**config.mk**
```make
export PLATFORM = asap7
export DESIGN_NAME = feed_scheduler
export DESIGN_NICKNAME = d
export VERILOG_FILES = /design/src/rtl/feed_pkg.sv /design/src/rtl/feed_scheduler_tick_gen.sv /design/src/rtl/feed_scheduler.sv
export SDC_FILE = /design/constraint.sdc
export NUM_CORES = 1
export LEC_CHECK = 0
export ABC_AREA = 1
export BUFFER_PORTS_ARGS = -buffer_cell BUFx2_ASAP7_75t_R
export CORE_ASPECT_RATIO = 0.5
export CORE_UTILIZATION = 57
export CORNER = TC
export DETAILED_ROUTE_END_ITERATION = 16
export PLACE_DENSITY_LB_ADDON = 0.2
export SLEW_MARGIN = 20
export SYNTH_ARGS = -nofsm -noshare
export SYNTH_HDL_FRONTEND = slang
export SYNTH_SLANG_ARGS = --single-unit
```
**constraint.sdc**
```tcl
# times in ps, capacitances in fF
create_clock -name clk -period 335 [get_ports clk]
set_input_delay 16.75 -clock clk [delete_from_list [all_inputs] [get_ports clk]]
set_output_delay 16.75 -clock clk [all_outputs]
set_load 3 [all_outputs]
```
**src/rtl/feed_pkg.sv**
```systemverilog
// ---------------------------------------------------------------------------
// feed_pkg
// Shared definitions for the pet-feeder scheduler.
//   state_t      : controller state (2-bit encoding)
//   COUNT_W      : width of the seconds countdown / interval
//   PORT_W       : width of the delivered-portion counter
//   reload_value : countdown reload rule (an interval of 0 is treated as 1 s)
// ---------------------------------------------------------------------------
package feed_pkg;

    localparam int COUNT_W = 16;
    localparam int PORT_W  = 4;

    typedef enum logic [1:0] {
        ST_IDLE     = 2'd0,
        ST_COUNT    = 2'd1,
        ST_DISPENSE = 2'd2,
        ST_FAULT    = 2'd3
    } state_t;

    // An interval of 0 would never expire, so the shortest usable period is 1 s.
    function automatic logic [COUNT_W-1:0] reload_value(input logic [COUNT_W-1:0] interval);
        return (interval == '0) ? COUNT_W'(1) : interval;
    endfunction

endpackage

```
**src/rtl/feed_scheduler_tick_gen.sv**
```systemverilog
// ---------------------------------------------------------------------------
// tick_gen
// Free-running divider producing a one-cycle 1 s tick.
//   clk   in  clock
//   reset in  synchronous, active-high reset (counter to 0)
//   tick  out high for the single cycle in which the counter equals TICK_DIV-1
// ---------------------------------------------------------------------------
module tick_gen #(
    parameter int TICK_DIV = 50000000
) (
    input  logic clk,
    input  logic reset,
    output logic tick
);

    localparam int CW = (TICK_DIV > 2) ? $clog2(TICK_DIV) : 1;
    localparam logic [CW-1:0] LAST = CW'(TICK_DIV - 1);

    logic [CW-1:0] cnt_reg;

    always_ff @(posedge clk) begin
        if (reset) begin
            cnt_reg <= '0;
        end else if (cnt_reg == LAST) begin
            cnt_reg <= '0;
        end else begin
            cnt_reg <= cnt_reg + 1'b1;
        end
    end

    assign tick = (cnt_reg == LAST);

endmodule

```
**src/rtl/feed_scheduler.sv**
```systemverilog
// ---------------------------------------------------------------------------
// feed_scheduler
// Timed / manual feed controller with bowl interlock, daily portion limit and
// dispenser timeout.
//   clk, reset            clock, synchronous active-high reset
//   auto_en               enable timed feeding
//   interval_s[15:0]      seconds between automatic feeds (sampled on reload)
//   manual_req            one-cycle manual portion request
//   bowl_full             blocks any dispense while high
//   disp_done             one-cycle pulse: dispenser finished a portion
//   portions_clr          one-cycle pulse: clear portion count
//   fault_clr             one-cycle pulse: leave FAULT
//   disp_start            one-cycle pulse commanding one portion
//   countdown[15:0]       seconds to next automatic feed (0 when not counting)
//   portions[3:0]         portions delivered since last clear (saturating)
//   busy / fault          high in DISPENSE / FAULT
// All outputs come straight from registers.
// ---------------------------------------------------------------------------
module feed_scheduler
    import feed_pkg::*;
#(
    parameter int TICK_DIV     = 50000000,
    parameter int TIMEOUT_S    = 10,
    parameter int MAX_PORTIONS = 6
) (
    input  logic               clk,
    input  logic               reset,
    input  logic               auto_en,
    input  logic [15:0]        interval_s,
    input  logic               manual_req,
    input  logic               bowl_full,
    input  logic               disp_done,
    input  logic               portions_clr,
    input  logic               fault_clr,
    output logic               disp_start,
    output logic [15:0]        countdown,
    output logic [3:0]         portions,
    output logic               busy,
    output logic               fault
);

    localparam logic [7:0]        TO_LAST   = 8'(TIMEOUT_S - 1);
    localparam logic [PORT_W-1:0] PORT_MAX  = PORT_W'(MAX_PORTIONS);

    logic               tick;
    state_t             state_reg, state_next;
    logic [COUNT_W-1:0] countdown_reg, countdown_next;
    logic [PORT_W-1:0]  portions_reg, portions_next;
    logic [7:0]         timeout_reg, timeout_next;
    logic               disp_start_reg, disp_start_next;
    logic               busy_reg, fault_reg;

    logic               allowed;
    logic               expiry;
    logic [PORT_W-1:0]  portions_inc;

    tick_gen #(.TICK_DIV(TICK_DIV)) u_tick (
        .clk   (clk),
        .reset (reset),
        .tick  (tick)
    );

    assign allowed      = !bowl_full && (portions_reg < PORT_MAX);
    assign expiry       = tick && (countdown_reg == COUNT_W'(1));
    assign portions_inc = (portions_reg == '1) ? portions_reg : portions_reg + 1'b1;

    always_comb begin
        state_next      = state_reg;
        countdown_next  = countdown_reg;
        portions_next   = portions_reg;
        timeout_next    = timeout_reg;
        disp_start_next = 1'b0;

        unique case (state_reg)
            ST_IDLE: begin
                countdown_next = '0;
                if (manual_req && allowed) begin
                    state_next      = ST_DISPENSE;
                    disp_start_next = 1'b1;
                    timeout_next    = '0;
                end else if (auto_en) begin
                    state_next     = ST_COUNT;
                    countdown_next = reload_value(interval_s);
                end
            end

            ST_COUNT: begin
                if (!auto_en) begin
                    state_next     = ST_IDLE;
                    countdown_next = '0;
                end else if ((manual_req && allowed) || (expiry && allowed)) begin
                    // A manual request landing on expiry merges into one dispense.
                    state_next      = ST_DISPENSE;
                    disp_start_next = 1'b1;
                    timeout_next    = '0;
                    countdown_next  = '0;
                end else if (expiry) begin
                    // Feed skipped (bowl full or limit reached): start a new period.
                    countdown_next = reload_value(interval_s);
                end else if (tick && countdown_reg != '0) begin
                    countdown_next = countdown_reg - 1'b1;
                end
            end

            ST_DISPENSE: begin
                countdown_next = '0;
                if (disp_done) begin
                    portions_next = portions_inc;
                    if (auto_en) begin
                        state_next     = ST_COUNT;
                        countdown_next = reload_value(interval_s);
                    end else begin
                        state_next = ST_IDLE;
                    end
                end else if (tick) begin
                    timeout_next = timeout_reg + 1'b1;
                    if (timeout_reg == TO_LAST) begin
                        state_next = ST_FAULT;
                    end
                end
            end

            ST_FAULT: begin
                countdown_next = '0;
                if (fault_clr) begin
                    state_next = ST_IDLE;
                end
            end

            default: begin
                state_next     = ST_IDLE;
                countdown_next = '0;
            end
        endcase

        // Daily rollover wins over the count, except a portion finishing in the
        // same cycle belongs to the new day.
        if (portions_clr) begin
            portions_next = (state_reg == ST_DISPENSE && disp_done) ? PORT_W'(1) : '0;
        end
    end

    always_ff @(posedge clk) begin
        if (reset) begin
            state_reg      <= ST_IDLE;
            countdown_reg  <= '0;
            portions_reg   <= '0;
            timeout_reg    <= '0;
            disp_start_reg <= 1'b0;
            busy_reg       <= 1'b0;
            fault_reg      <= 1'b0;
        end else begin
            state_reg      <= state_next;
            countdown_reg  <= countdown_next;
            portions_reg   <= portions_next;
            timeout_reg    <= timeout_next;
            disp_start_reg <= disp_start_next;
            busy_reg       <= (state_next == ST_DISPENSE);
            fault_reg      <= (state_next == ST_FAULT);
        end
    end

    assign disp_start = disp_start_reg;
    assign countdown  = countdown_reg;
    assign portions   = portions_reg;
    assign busy       = busy_reg;
    assign fault      = fault_reg;

endmodule

```
Word level (Yosys, flattened, before mapping)
Index checks and enable logic that the tools add are counted.
{"block": "totals", "reg_bits": 59, "elab_cells": 80, "output_inout_bits": 23, "in_bits": 24}
{"block": "classes", "eq_ne": 16, "muxes": 34, "magnitude_cmp": 1, "addsub": 4, "n_reduce_logical": 17}
{"cell": "16-bit two-way mux", "n": 8}
{"cell": "16-bit one-hot mux with 4 select lines", "n": 1}
{"cell": "8-bit two-way mux", "n": 5}
{"cell": "26-bit by 1-bit adder with 26-bit output (second input constant)", "n": 1}
{"cell": "26-bit equality test (second input constant)", "n": 1}
{"cell": "8-bit one-hot mux with 3 select lines", "n": 1}
{"cell": "16-bit by 1-bit equality test with 1-bit output (second input constant)", "n": 1}
{"cell": "16-bit logical NOT", "n": 1}
{"cell": "2-bit two-way mux", "n": 8}
{"cell": "4-bit two-way mux", "n": 4}
{"cell": "16-bit nonzero test", "n": 1}
{"cell": "16-bit by 1-bit subtractor with 16-bit output (second input constant)", "n": 1}
{"cell": "2-bit != test (second input constant)", "n": 6}
{"cell": "8-bit by 1-bit adder with 8-bit output (second input constant)", "n": 1}
{"cell": "2-bit equality test (second input constant)", "n": 4}
{"cell": "8-bit by 4-bit equality test with 1-bit output (second input constant)", "n": 1}
{"cell": "2-bit one-hot mux with 4 select lines", "n": 1}
{"cell": "1-bit logical AND", "n": 6}
{"cell": "6-bit AND reduction", "n": 1}
{"cell": "1-bit two-way mux", "n": 5}
{"cell": "5-bit != test (second input constant)", "n": 1}
{"cell": "4-bit by 1-bit adder with 4-bit output (second input constant)", "n": 1}
{"cell": "4-bit equality test (second input constant)", "n": 1}
{"cell": "4-bit by 3-bit < comparator with 1-bit output (second input constant)", "n": 1}
{"cell": "9 further kinds", "n": 10}

Depth between registers and ports, before layout
Gate-level depths: netlist (run 1).
{"block": "logic_depth", "depth_word": 8, "mapped_depth": 13, "depth_no_buf": 12}

Modules after synthesis
Synthesis (run 1) repeated with hierarchy kept, for this count alone.
{"block": "hier_totals", "cells_unflattened": 581, "area_unflattened_um2": 67.112}
{"module": "feed_scheduler", "area_per_inst_um2": 43.128, "instances": 1, "cells_each": 383}
{"module": "tick_gen", "area_per_inst_um2": 23.984, "instances": 1, "cells_each": 198}

Least setup slack after synthesis (run 1)
Ideal clock, no wire load.
{"block": "synth_timing", "kind": "register to register", "start": "register countdown_reg[6] (netlist: countdown[6])", "end": "register countdown_reg[0] (netlist: countdown[0])", "path_buffers": 2, "synth_period_minus_slack_ps": 317.4, "setup_slack_ps": 17.6, "stages_incl_launch_ff": 13, "arrival_time_ps": 296.5, "required_time_ps": 314.0, "path_cell_list": "DFFHQNx1 NAND2x2 INVx3 NAND2x1 NOR2x2 NAND3x1 OAI21x1 AOI21x1 BUFx6f NAND2x2 BUFx12f OAI21x1 AOI21x1"}
{"block": "synth_via", "elab_chain_cells": 7, "elab_cells_between_ends": 11}
{"item": "start, declared", "line": "feed_scheduler.sv:47", "source": "logic [COUNT_W-1:0] countdown_reg, countdown_next;"}
{"item": "start signal, assigned", "line": "feed_scheduler.sv:154", "source": "countdown_reg <= countdown_next;"}
{"item": "16-bit by 1-bit equality test with 1-bit output", "line": "feed_scheduler.sv:64", "source": "assign expiry = tick && (countdown_reg == COUNT_W'(1));"}
{"item": "1-bit logical AND", "line": "feed_scheduler.sv:64"}
{"item": "1-bit logical AND", "line": "feed_scheduler.sv:91", "source": "end else if ((manual_req && allowed) || (expiry && allowed)) begin"}
{"item": "1-bit logical OR", "line": "feed_scheduler.sv:91"}
{"item": "16-bit two-way mux", "line": "feed_scheduler.sv:91"}
{"item": "16-bit two-way mux", "line": "feed_scheduler.sv:88", "source": "if (!auto_en) begin"}
{"item": "16-bit one-hot mux with 4 select lines", "line": "feed_scheduler.sv:74", "source": "unique case (state_reg)"}
Parallel ways exist; a longest one is shown, timed or not.
A chain may end at the register's enable or synchronous reset.

Worst setup path after layout (run 1)
{"block": "layout_timing", "start": "register countdown_reg[7] (netlist: countdown[7])", "end": "register state_reg[0]"}
{"block": "layout_via", "elab_chain_cells": 7}
{"item": "16-bit by 1-bit equality test with 1-bit output", "line": "feed_scheduler.sv:64"}
{"item": "1-bit logical AND", "line": "feed_scheduler.sv:64"}
{"item": "1-bit logical AND", "line": "feed_scheduler.sv:91"}
{"item": "1-bit logical OR", "line": "feed_scheduler.sv:91"}
{"item": "2-bit two-way mux", "line": "feed_scheduler.sv:91"}
{"item": "2-bit two-way mux", "line": "feed_scheduler.sv:88"}
{"item": "2-bit one-hot mux with 4 select lines", "line": "feed_scheduler.sv:74"}
{"item": "end signal, assigned", "line": "feed_scheduler.sv:153", "source": "state_reg <= state_next;"}
{"item": "end, declared", "line": "feed_scheduler.sv:46", "source": "state_t state_reg, state_next;"}
Every way passes these cells.

==> run_results.csv, run 1 <==
group,metric,value,unit
clock_network,cts_buffer_depth,2,
job,max_cap_violations,0,
routing,viasPerCell,6.67,
synthesis,yosys_warnings,1,
global_route,m2_usage,0.213,
setup_path,r2r_end,"state_reg[0]",
placement,numPortBuffers,46,
synthesis,synth.distinct_cells,30,
hold_path,worstHoldStart,"interval_s[13]",
floorplanning,start_util,0.585,
synthesis,syn_area_per_cell,0.116,sq um
synthesis,synth-compound-area-share,0.207,
floorplanning,rows,27,
global_route,grt_util_m4,0.0276,
routing,wirelength,1160,um
global_route,grt_start_max_net_pins,28,
setup_path,crit_arrival,370,ps
clock_network,worstSkewPairLatency,62,ps
synthesis,ys_seq_area_frac,0.271,
setup_path,endpoint_kind,"register",
power_and_ir_drop,p_per_area,8150,mW/mm^2
floorplanning,fp.dieW,16.9,um
global_route,grt_pass1_wl,1930,um
synthesis,synth_comb_area_leader,"simple AND/OR/NAND/NOR gates",
timing,slew_violations,0,
global_route,globalRoutem3Util,0.184,
timing,relSlewSlack,0.722,
routing,ant_nets,0,
routing,avgRoutedWirePerCell,1.66,um
timing,fin_tns_setup,0,ps
floorplanning,dieArea,160,sq um
global_route,grt_usage,0.0930,
setup_path,reg2reg_depth,11,
placement,place_ws,8.70,ps
setup_path,worstSetupStartpointType,"register",
timing,setup_slack,12.8,ps
clock_network,cts.sinks,59,
setup_path,r2r-start,"countdown[7]",
timing,finalCritPeriodShare,0.962,
hold_path,holdPathEnd,"countdown[13]",
setup_path,rrSetupSlack,13,ps
hold_path,holdPathStages,5,
final_layout,fin_nets,669,
power_and_ir_drop,power_frac_seq,0.386,
timing,post-route-min-period,322,ps
clock_network,cts_inserted_buffers,9,
setup_path,path_max_fanout,8,
synthesis,ys_ff_latch,59,
power_and_ir_drop,p_total,0.000598,W
power_and_ir_drop,power_frac_comb,0.355,
clock_network,cts.htree.levels,3,
timing,rsz0062_at_grt,"false",
global_route,grt_busiest_layer,"M2",
final_layout,antenna_cells,0,
hold_path,hold_path_class,"input pin to register",
placement,post-dp-hpwl,909,um
routing,vias,4686,
power_and_ir_drop,power_leakage,66.8,nW
final_layout,largest_reg_flops,26,
floorplanning,core,109,sq um
final_layout,finalNonFillerCells,703,
clock_network,root_buffer,"BUFx4",
placement,gp_congestion,0.577,
timing,setup_viol_count_final,0,
floorplanning,pin_count,47,
power_and_ir_drop,ir_drop,2800,uV
synthesis,synthesis.nets,572,
synthesis,synth_fa_ha_area_frac,0,
timing,worst_pin_slew,89.1,ps
routing,firstDrtPassIters,2,
timing,hold_violations,0,
power_and_ir_drop,clockPowerShare,0.260,
floorplanning,die_h,9.47,um
global_route,grt_pass1_vias,4424,
setup_path,cp.required,383,ps
routing,drc_errors,0,
synthesis,synthCells,548,
synthesis,yosys.area_share.simple,0.400,
clock_network,cts_tree,"done",
power_and_ir_drop,p_sw,0.000203,W
synthesis,netlist_area,63.6,sq um
final_layout,syn_to_final_growth,15.4,%
run_status,status,"completed",
routing,drtIter0Drc,73,
final_layout,drive_above_1_share,0.325,
placement,post-place-cells,663,
power_and_ir_drop,power.internal,0.000395,W
clock_network,cts_resized,0,
clock_network,clkSlewWorstSetupHoldPaths,22,ps
final_layout,final_util,0.676,
global_route,overflow,0,
synthesis,synth_xor_xnor_area_share,0.0454,
timing,max_freq,3.10,GHz
setup_path,crit_type,"register to register",
timing,finClkSkew,4.55,ps
power_and_ir_drop,switching_share,0.340,
[worst max-delay path, cell delays in order (launching register included)]
cell	delay [ps]
DFFHQNx1	70
NAND2x2	30
INVx3	16
NAND2x1	19
NOR2x2	18
NAND3x1	20
OAI21x1	19
AOI21x1	24
BUFx3	35
NOR2x1	19
AND2x2	25
NOR2x1	10
[layout by cell type, fill, tap and decap left out, drive strengths merged]
master  count
OR3        12
NAND3      15
OR4         7
AO21       22
AND3       27
INV        82
XOR2       16
BUF       111
OA21       22
AND2       27
AOI21      39
OAI21      34
DFFHQN     59
AOI22       1
OA211       3
AND4        8
OR2         2
NAND2      77
NOR2       79
NOR3        4
XNOR2       2
[layer usage]
metal	vias up	share of wire	wire, um
M5	0	0.032	37
M1	1960	-	-
M3	208	0.47	549
M6	0	0	0
M7	-	0	0
M2	2477	0.41	481
M4	41	0.082	96
[what timing repair did]
| item | CTS | global route |
|---|---|---|
| hold buffers | 18 | 0 |
| setup endpoints to repair | 0 | 4 |
| setup buffers | 0 | 7 |
| hold endpoints to repair | 26 | 0 |
[metrics by stage]
step	hold slack, ps	instance area (sq um)
floorplan	25.4	63.6
global placement	50.2	69.8
detailed placement	50.4	69.8
CTS	1.65	72.7
global route	0.790	73.4
finish	3.48	73.4
[worst max path at each step]
stage / slack, ps / start / end
after floorplan: 18 / countdown[6] / countdown[0]
after global placement: 15 / u_tick.cnt_reg[0] / countdown[7]
after detailed placement: 9 / u_tick.cnt_reg[21] / state_reg[0]
after CTS: 6 / u_tick.cnt_reg[21] / countdown[15]
after global routing: 0.4 / countdown[7] / state_reg[0]
final: 13 / countdown[7] / state_reg[0]
[Yosys cell counts]
cell       n  area share
DFFHQNx1  59        0.27
INVx3      3      0.0034
OA21x2    22       0.035
OR2x2      2      0.0028
OR3x1     12       0.017
AND3x1    27       0.037
BUFx3      3      0.0041
INVx1     72       0.050
NAND2x2   10       0.023
AND2x2    25       0.034
AOI22x1    1      0.0023
NOR2x2     7       0.016
OAI21x1   34       0.062
BUFx2      5      0.0057
NOR3x1     4       0.010
AND2x4     2      0.0046
INVx2      6      0.0055
BUFx12f    1      0.0041
XNOR2x2    2      0.0050
NOR2x1    72       0.099
AND4x1     8       0.013
NAND2x1   67       0.092
XOR2x2    16       0.040
OA211x2    3      0.0055
AO21x1    22       0.030
OR4x1      7       0.011
AOI21x1   39       0.072
NAND3x2    1      0.0046
NAND3x1   14       0.035
BUFx6f     2      0.0046
[power groups by stage]
stage	sequential [W]	clock [W]	combinational [W]
floorplan	0.000239	0	0.000174
global placement	0.000239	0	0.000207
detailed placement	0.000239	0	0.000208
CTS	0.000231	0.000156	0.000212
global route	0.000231	0.000163	0.000222
finish	0.000231	0.000155	0.000212
[final cells by class]
class,instances,area (sq um)
sequential,59,17.2
fill,632,35.3
inverter,81,3.72
multi-input combinational,397,41.5
timing repair buffer,97,7.84
tap,54,1.57
clock buffer,14,1.50
clock inverter,1,0.0729
[cells by family after synthesis]
kind of cell / count (synthesis)
buffers and inverters: 92
DFF: 59
AOI/OAI and AO/OA: 121
xor gates and xnor gates: 18
and+or+nand+nor: 258
Note: power is estimated with default switching activity, not from simulation.
==> inputs of run 2 (changes only) <==
==> constraint.sdc (replaced) <==
# times in ps, capacitances in fF
create_clock -name clk -period 335 [get_ports clk]
set_input_delay 50.25 -clock clk [delete_from_list [all_inputs] [get_ports clk]]
set_output_delay 50.25 -clock clk [all_outputs]
set_load 3 [all_outputs]
==> run 2 against run 1 <==
Maximum frequency rose by 0.29%. Clock power is essentially flat. Via count decreased by 0.94%. Highest routed layer unchanged.
==> run_results.csv, run 2 (synthesis results as in run 1) <==
group,metric,value,unit
timing,relSlewSlack,0.726,
power_and_ir_drop,ir_drop,2370,uV
timing,finClkSkew,4.05,ps
timing,max_freq,3.11,GHz
setup_path,crit_arrival,369,ps
floorplanning,core,109,sq um
setup_path,startpoint,"countdown[7]",
global_route,grt_pass1_wl,1930,um
timing,worst_pin_slew,87.8,ps
setup_path,rrSetupSlack,14,ps
setup_path,cp.required,383,ps
floorplanning,die_h,9.47,um
clock_network,cts_inserted_buffers,9,
routing,wirelength,1150,um
floorplanning,start_util,0.585,
global_route,grt_usage,0.0931,
routing,viasPerCell,6.84,
routing,avgRoutedWirePerCell,1.70,um
global_route,grt_start_max_net_pins,28,
placement,post-dp-hpwl,909,um
final_layout,seq_area,17.2,sq um
timing,setup_viol_count_final,0,
placement,gp_congestion,0.580,
routing,firstDrtPassIters,3,
placement,numPortBuffers,46,
placement,place_ws,9.52,ps
routing,drtIter0Drc,72,
timing,rsz0062_at_grt,"false",
final_layout,antenna_cells,0,
power_and_ir_drop,p_per_area,8280,mW/mm^2
final_layout,multi_input_comb_area,41.5,sq um
job,max_cap_violations,0,
global_route,grt_pass1_vias,4269,
timing,hold_violations,0,
clock_network,hold_buffers,0,
clock_network,worstSkewPairLatency,62,ps
timing,setup_slack,13.8,ps
run_status,status,"completed",
setup_path,reg2reg_depth,11,
power_and_ir_drop,power_leakage,64.5,nW
clock_network,cts_tree,"done",
final_layout,syn_to_final_growth,12.7,%
final_layout,n_fill_cell,641,
timing,holdWs,18.7,ps
routing,dr_wl_m3,536,um
final_layout,final_util,0.659,
timing,slew_violations,0,
final_layout,drive_above_1_share,0.299,
setup_path,r2r-start,"countdown[7]",
setup_path,endpoint_kind,"register",
global_route,overflow,0,
floorplanning,fp.dieW,16.9,um
floorplanning,dieArea,160,sq um
routing,drt-m2-wl,492,um
setup_path,cp-endpoint,"state_reg[0]",
clock_network,cts_buffer_depth,2,
routing,m4_length,87,um
timing,post-route-min-period,321,ps
timing,fin_tns_setup,0,ps
clock_network,cts.htree.levels,3,
setup_path,crit_type,"register to register",
clock_network,clkSlewWorstSetupHoldPaths,21,ps
final_layout,fin_nets,646,
setup_path,worstSetupStartpointType,"register",
final_layout,largest_reg_flops,26,
setup_path,path_max_fanout,8,
clock_network,cts.sinks,59,
routing,ant_nets,0,
final_layout,mostFrequentLayoutCells,"INVx1 (72), NOR2x1 (72), NAND2x1 (67)",
clock_network,root_buffer,"BUFx4",
hold_path,hold_path_class,"input pin to register",
floorplanning,pin_count,47,
floorplanning,rows,27,
timing,finalCritPeriodShare,0.959,
routing,drc_errors,0,
routing,vias,4642,
setup_path,r2r_end,"state_reg[0]",
==> run 2: cell types whose count changed in the layout (fill, tap and decap cells not counted) <==
cell,previous run,this run
BUFx4f,2,4
BUFx3,29,23
BUFx2,66,46
==> run 2: worst max-delay path, cell delays in order, from the launching register on <==
cell and delay, ps:
DFFHQNx1 70, NAND2x2 30, INVx3 16, NAND2x1 19, NOR2x2 18, NAND3x1 20, OAI21x1 19, AOI21x1 26
BUFx4f 32, NOR2x1 18, AND2x2 25, NOR2x1 10
==> run 2: timing repair <==
action                                  CTS  global route
setup buffers                             0             1
endpoints found under the setup margin    0             4
resized for setup                         0             1
==> run 2: worst min path at each step <==
stage	start	endpoint	cells after the start
floorplan	u_tick.cnt_reg[14]	u_tick.cnt_reg[14]	1
detailed placement	u_tick.cnt_reg[14]	u_tick.cnt_reg[14]	1
global route	interval_s[15]	countdown[15]	3
finish	interval_s[15]	countdown[15]	3
global placement	u_tick.cnt_reg[14]	u_tick.cnt_reg[14]	1
CTS	interval_s[15]	countdown[15]	3
==> run 2: through the flow <==
step                      instance area (sq um)  total power (W)  instances
after global routing                       71.6         0.000612        679
after detailed placement                   69.9         0.000447        664
final                                      71.6         0.000593        679
after floorplan                            63.6         0.000413        548
after global placement                     69.9         0.000447        664
after CTS                                  71.5         0.000595        678
==> run 2: power by group <==
part           total, W  internal, W  switching [W]
Clock          0.000153    0.0000780      0.0000747
Sequential     0.000231     0.000222     0.00000890
Combinational  0.000210    0.0000922       0.000117
==> run 2: final cells by class <==
class / count / area share
Clock inverter: 1 / 0.00102
Tap cell: 54 / 0.0220
Inverter: 81 / 0.0519
Clock buffer: 13 / 0.0206
Sequential cell: 59 / 0.240
Timing Repair Buffer: 74 / 0.0855
Multi-Input combinational cell: 397 / 0.579
==> run 2: metal layers <==
layer	vias to the layer above	track usage	share of wire
M7	-	0	0
M4	41	0.0266	0.076
M3	189	0.181	0.47
M2	2499	0.219	0.43
M1	1913	-	-
M5	0	0.0252	0.030
M6	0	0	0
==> inputs of run 3 (changes only) <==
Clock period 335 ps to 367 ps, I/O delays scaled along.
==> run 3 against run 2 <==
Critical path type unchanged. Clock skew barely moved. Sequential power is 8.7% lower. Via count fell by 0.86%. Design area fell by 1.1%.
==> run_results.csv, run 3 (synthesis results as in run 1) <==
group,metric,value,unit
timing,max_freq,2.92,GHz
placement,post-dp-hpwl,913,um
final_layout,design_area,70.9,sq um
power_and_ir_drop,p_total,0.000591,W
setup_path,crit_type,"register to register",
routing,viasPerCell,6.92,
clock_network,cts_tree,"done",
setup_path,path_max_fanout,9,
setup_path,reg2reg_depth,12,
global_route,grt_start_max_net_pins,18,
floorplanning,pin_count,47,
clock_network,root_buffer,"BUFx4",
clock_network,cts.htree.levels,3,
routing,vias,4602,
timing,finClkSkew,4.02,ps
timing,relSlewSlack,0.624,
hold_path,holdPathEnd,"countdown[15]",
run_status,status,"completed",
setup_path,r2r-start,"u_tick.cnt_reg[10]",
placement,gp_congestion,0.585,
final_layout,largest_reg_flops,26,
clock_network,cts_resized,0,
floorplanning,core,109,sq um
timing,post-route-min-period,343,ps
clock_network,cts.sinks,59,
final_layout,n_fill_cell,609,
final_layout,drive_above_1_share,0.283,
routing,firstDrtPassIters,2,
routing,avgRoutedWirePerCell,1.77,um
clock_network,cts_setup_buffers,0,
clock_network,hold_buffers,0,
routing,drtIter0Drc,87,
power_and_ir_drop,power_leakage,62.5,nW
setup_path,cp.required,424,ps
final_layout,fin_nets,630,
final_layout,antenna_cells,0,
global_route,grt_pass1_wl,1940,um
global_route,grt_pass1_vias,4309,
placement,placed_area,68.6,sq um
floorplanning,fp.dieW,16.9,um
setup_path,r2r_end,"countdown[14]",
final_layout,mostFrequentLayoutCells,"INVx1 (72), NOR2x1 (72), NAND2x1 (67)",
routing,wirelength,1180,um
clock_network,cts_buffer_depth,2,
timing,hold_violations,0,
power_and_ir_drop,p_per_area,8330,mW/mm^2
hold_path,hold_path_class,"input pin to register",
job,max_cap_violations,0,
timing,rsz0062_at_grt,"false",
routing,drc_errors,0,
timing,finalCritPeriodShare,0.934,
timing,fin_tns_setup,0,ps
global_route,grt_usage,0.0936,
setup_path,rrSetupSlack,24,ps
setup_path,worstSetupStartpointType,"register",
final_layout,syn_to_final_growth,11.5,%
routing,ant_nets,0,
floorplanning,start_util,0.585,
setup_path,crit_arrival,400,ps
clock_network,clkSlewWorstSetupHoldPaths,22,ps
setup_path,endpoint_kind,"register",
timing,slew_violations,0,
placement,numPortBuffers,46,
clock_network,cts_inserted_buffers,9,
floorplanning,dieArea,160,sq um
global_route,overflow,0,
hold_path,holdPathStages,3,
floorplanning,rows,27,
timing,setup_viol_count_final,0,
floorplanning,die_h,9.47,um
power_and_ir_drop,ir_drop,3110,uV
timing,worst_pin_slew,120,ps
clock_network,worstSkewPairLatency,62,ps
hold_path,worstHoldStart,"interval_s[15]",
-- run 3: cell count changes in the layout (fill, tap and decap cells not counted), sizes merged --
cell	delta
BUF	-14
-- run 3: critical path: stages (launching register included) --
cell,delay [ps]
DFFHQNx1,74
INVx2,24
NOR2x1,16
NAND2x1,21
NOR2x1,15
NAND2x1,14
NOR2x1,27
NAND2x1,55
INVx2,27
OAI21x1,20
NOR2x1,14
NOR2x1,17
NOR2x1,11
-- run 3: power by group --
group          switching [W]  total [W]  internal (W)
sequential        0.00000889   0.000211      0.000202
combinational       0.000105   0.000185     0.0000799
clock              0.0000738   0.000194      0.000121
-- run 3: layer usage --
layer	GRT usage	vias up	wire length [um]
M5	0.0249	0	35
M3	0.185	207	548
M6	0	0	0
M7	0	-	0
M1	-	1883	-
M4	0.0269	44	94
M2	0.217	2468	497
-- run 3: per-stage QoR --
| step | setup slack (ps) | utilization | cells | hold WS [ps] |
|---|---|---|---|---|
| after floorplan | 49.6 | - | 548 | 56.4 |
| after global placement | 31.3 | 0.631 | 649 | 58.9 |
| after detailed placement | 31.5 | 0.631 | 649 | 59.3 |
| after CTS | 25.6 | 0.652 | 665 | 18.9 |
| after global routing | 5.47 | 0.652 | 665 | 18.5 |
| final | 24.0 | 0.652 | 665 | 20.6 |
-- run 3: final cells by class --
cell class,instances,area (sq um),share of cell area
well taps,54,1.57,0.0222
clock inverters,1,0.0729,0.00103
multi-input cells,397,41.5,0.585
inverters,81,3.72,0.0524
clock buffers,15,2.26,0.0319
repair buffers,58,4.58,0.0646
flip-flops and latches,59,17.2,0.243
-- run 3: worst max-delay path by stage --
stage / from / to / slack [ps] / cells after the start
after floorplan: countdown[6] / countdown[0] / 50 / 12
after detailed placement: u_tick.cnt_reg[10] / countdown[14] / 31 / 12
final: u_tick.cnt_reg[10] / countdown[14] / 24 / 12
after CTS: u_tick.cnt_reg[10] / countdown[14] / 26 / 12
after global routing: u_tick.cnt_reg[10] / countdown[14] / 5 / 12
after global placement: u_tick.cnt_reg[10] / countdown[14] / 31 / 12
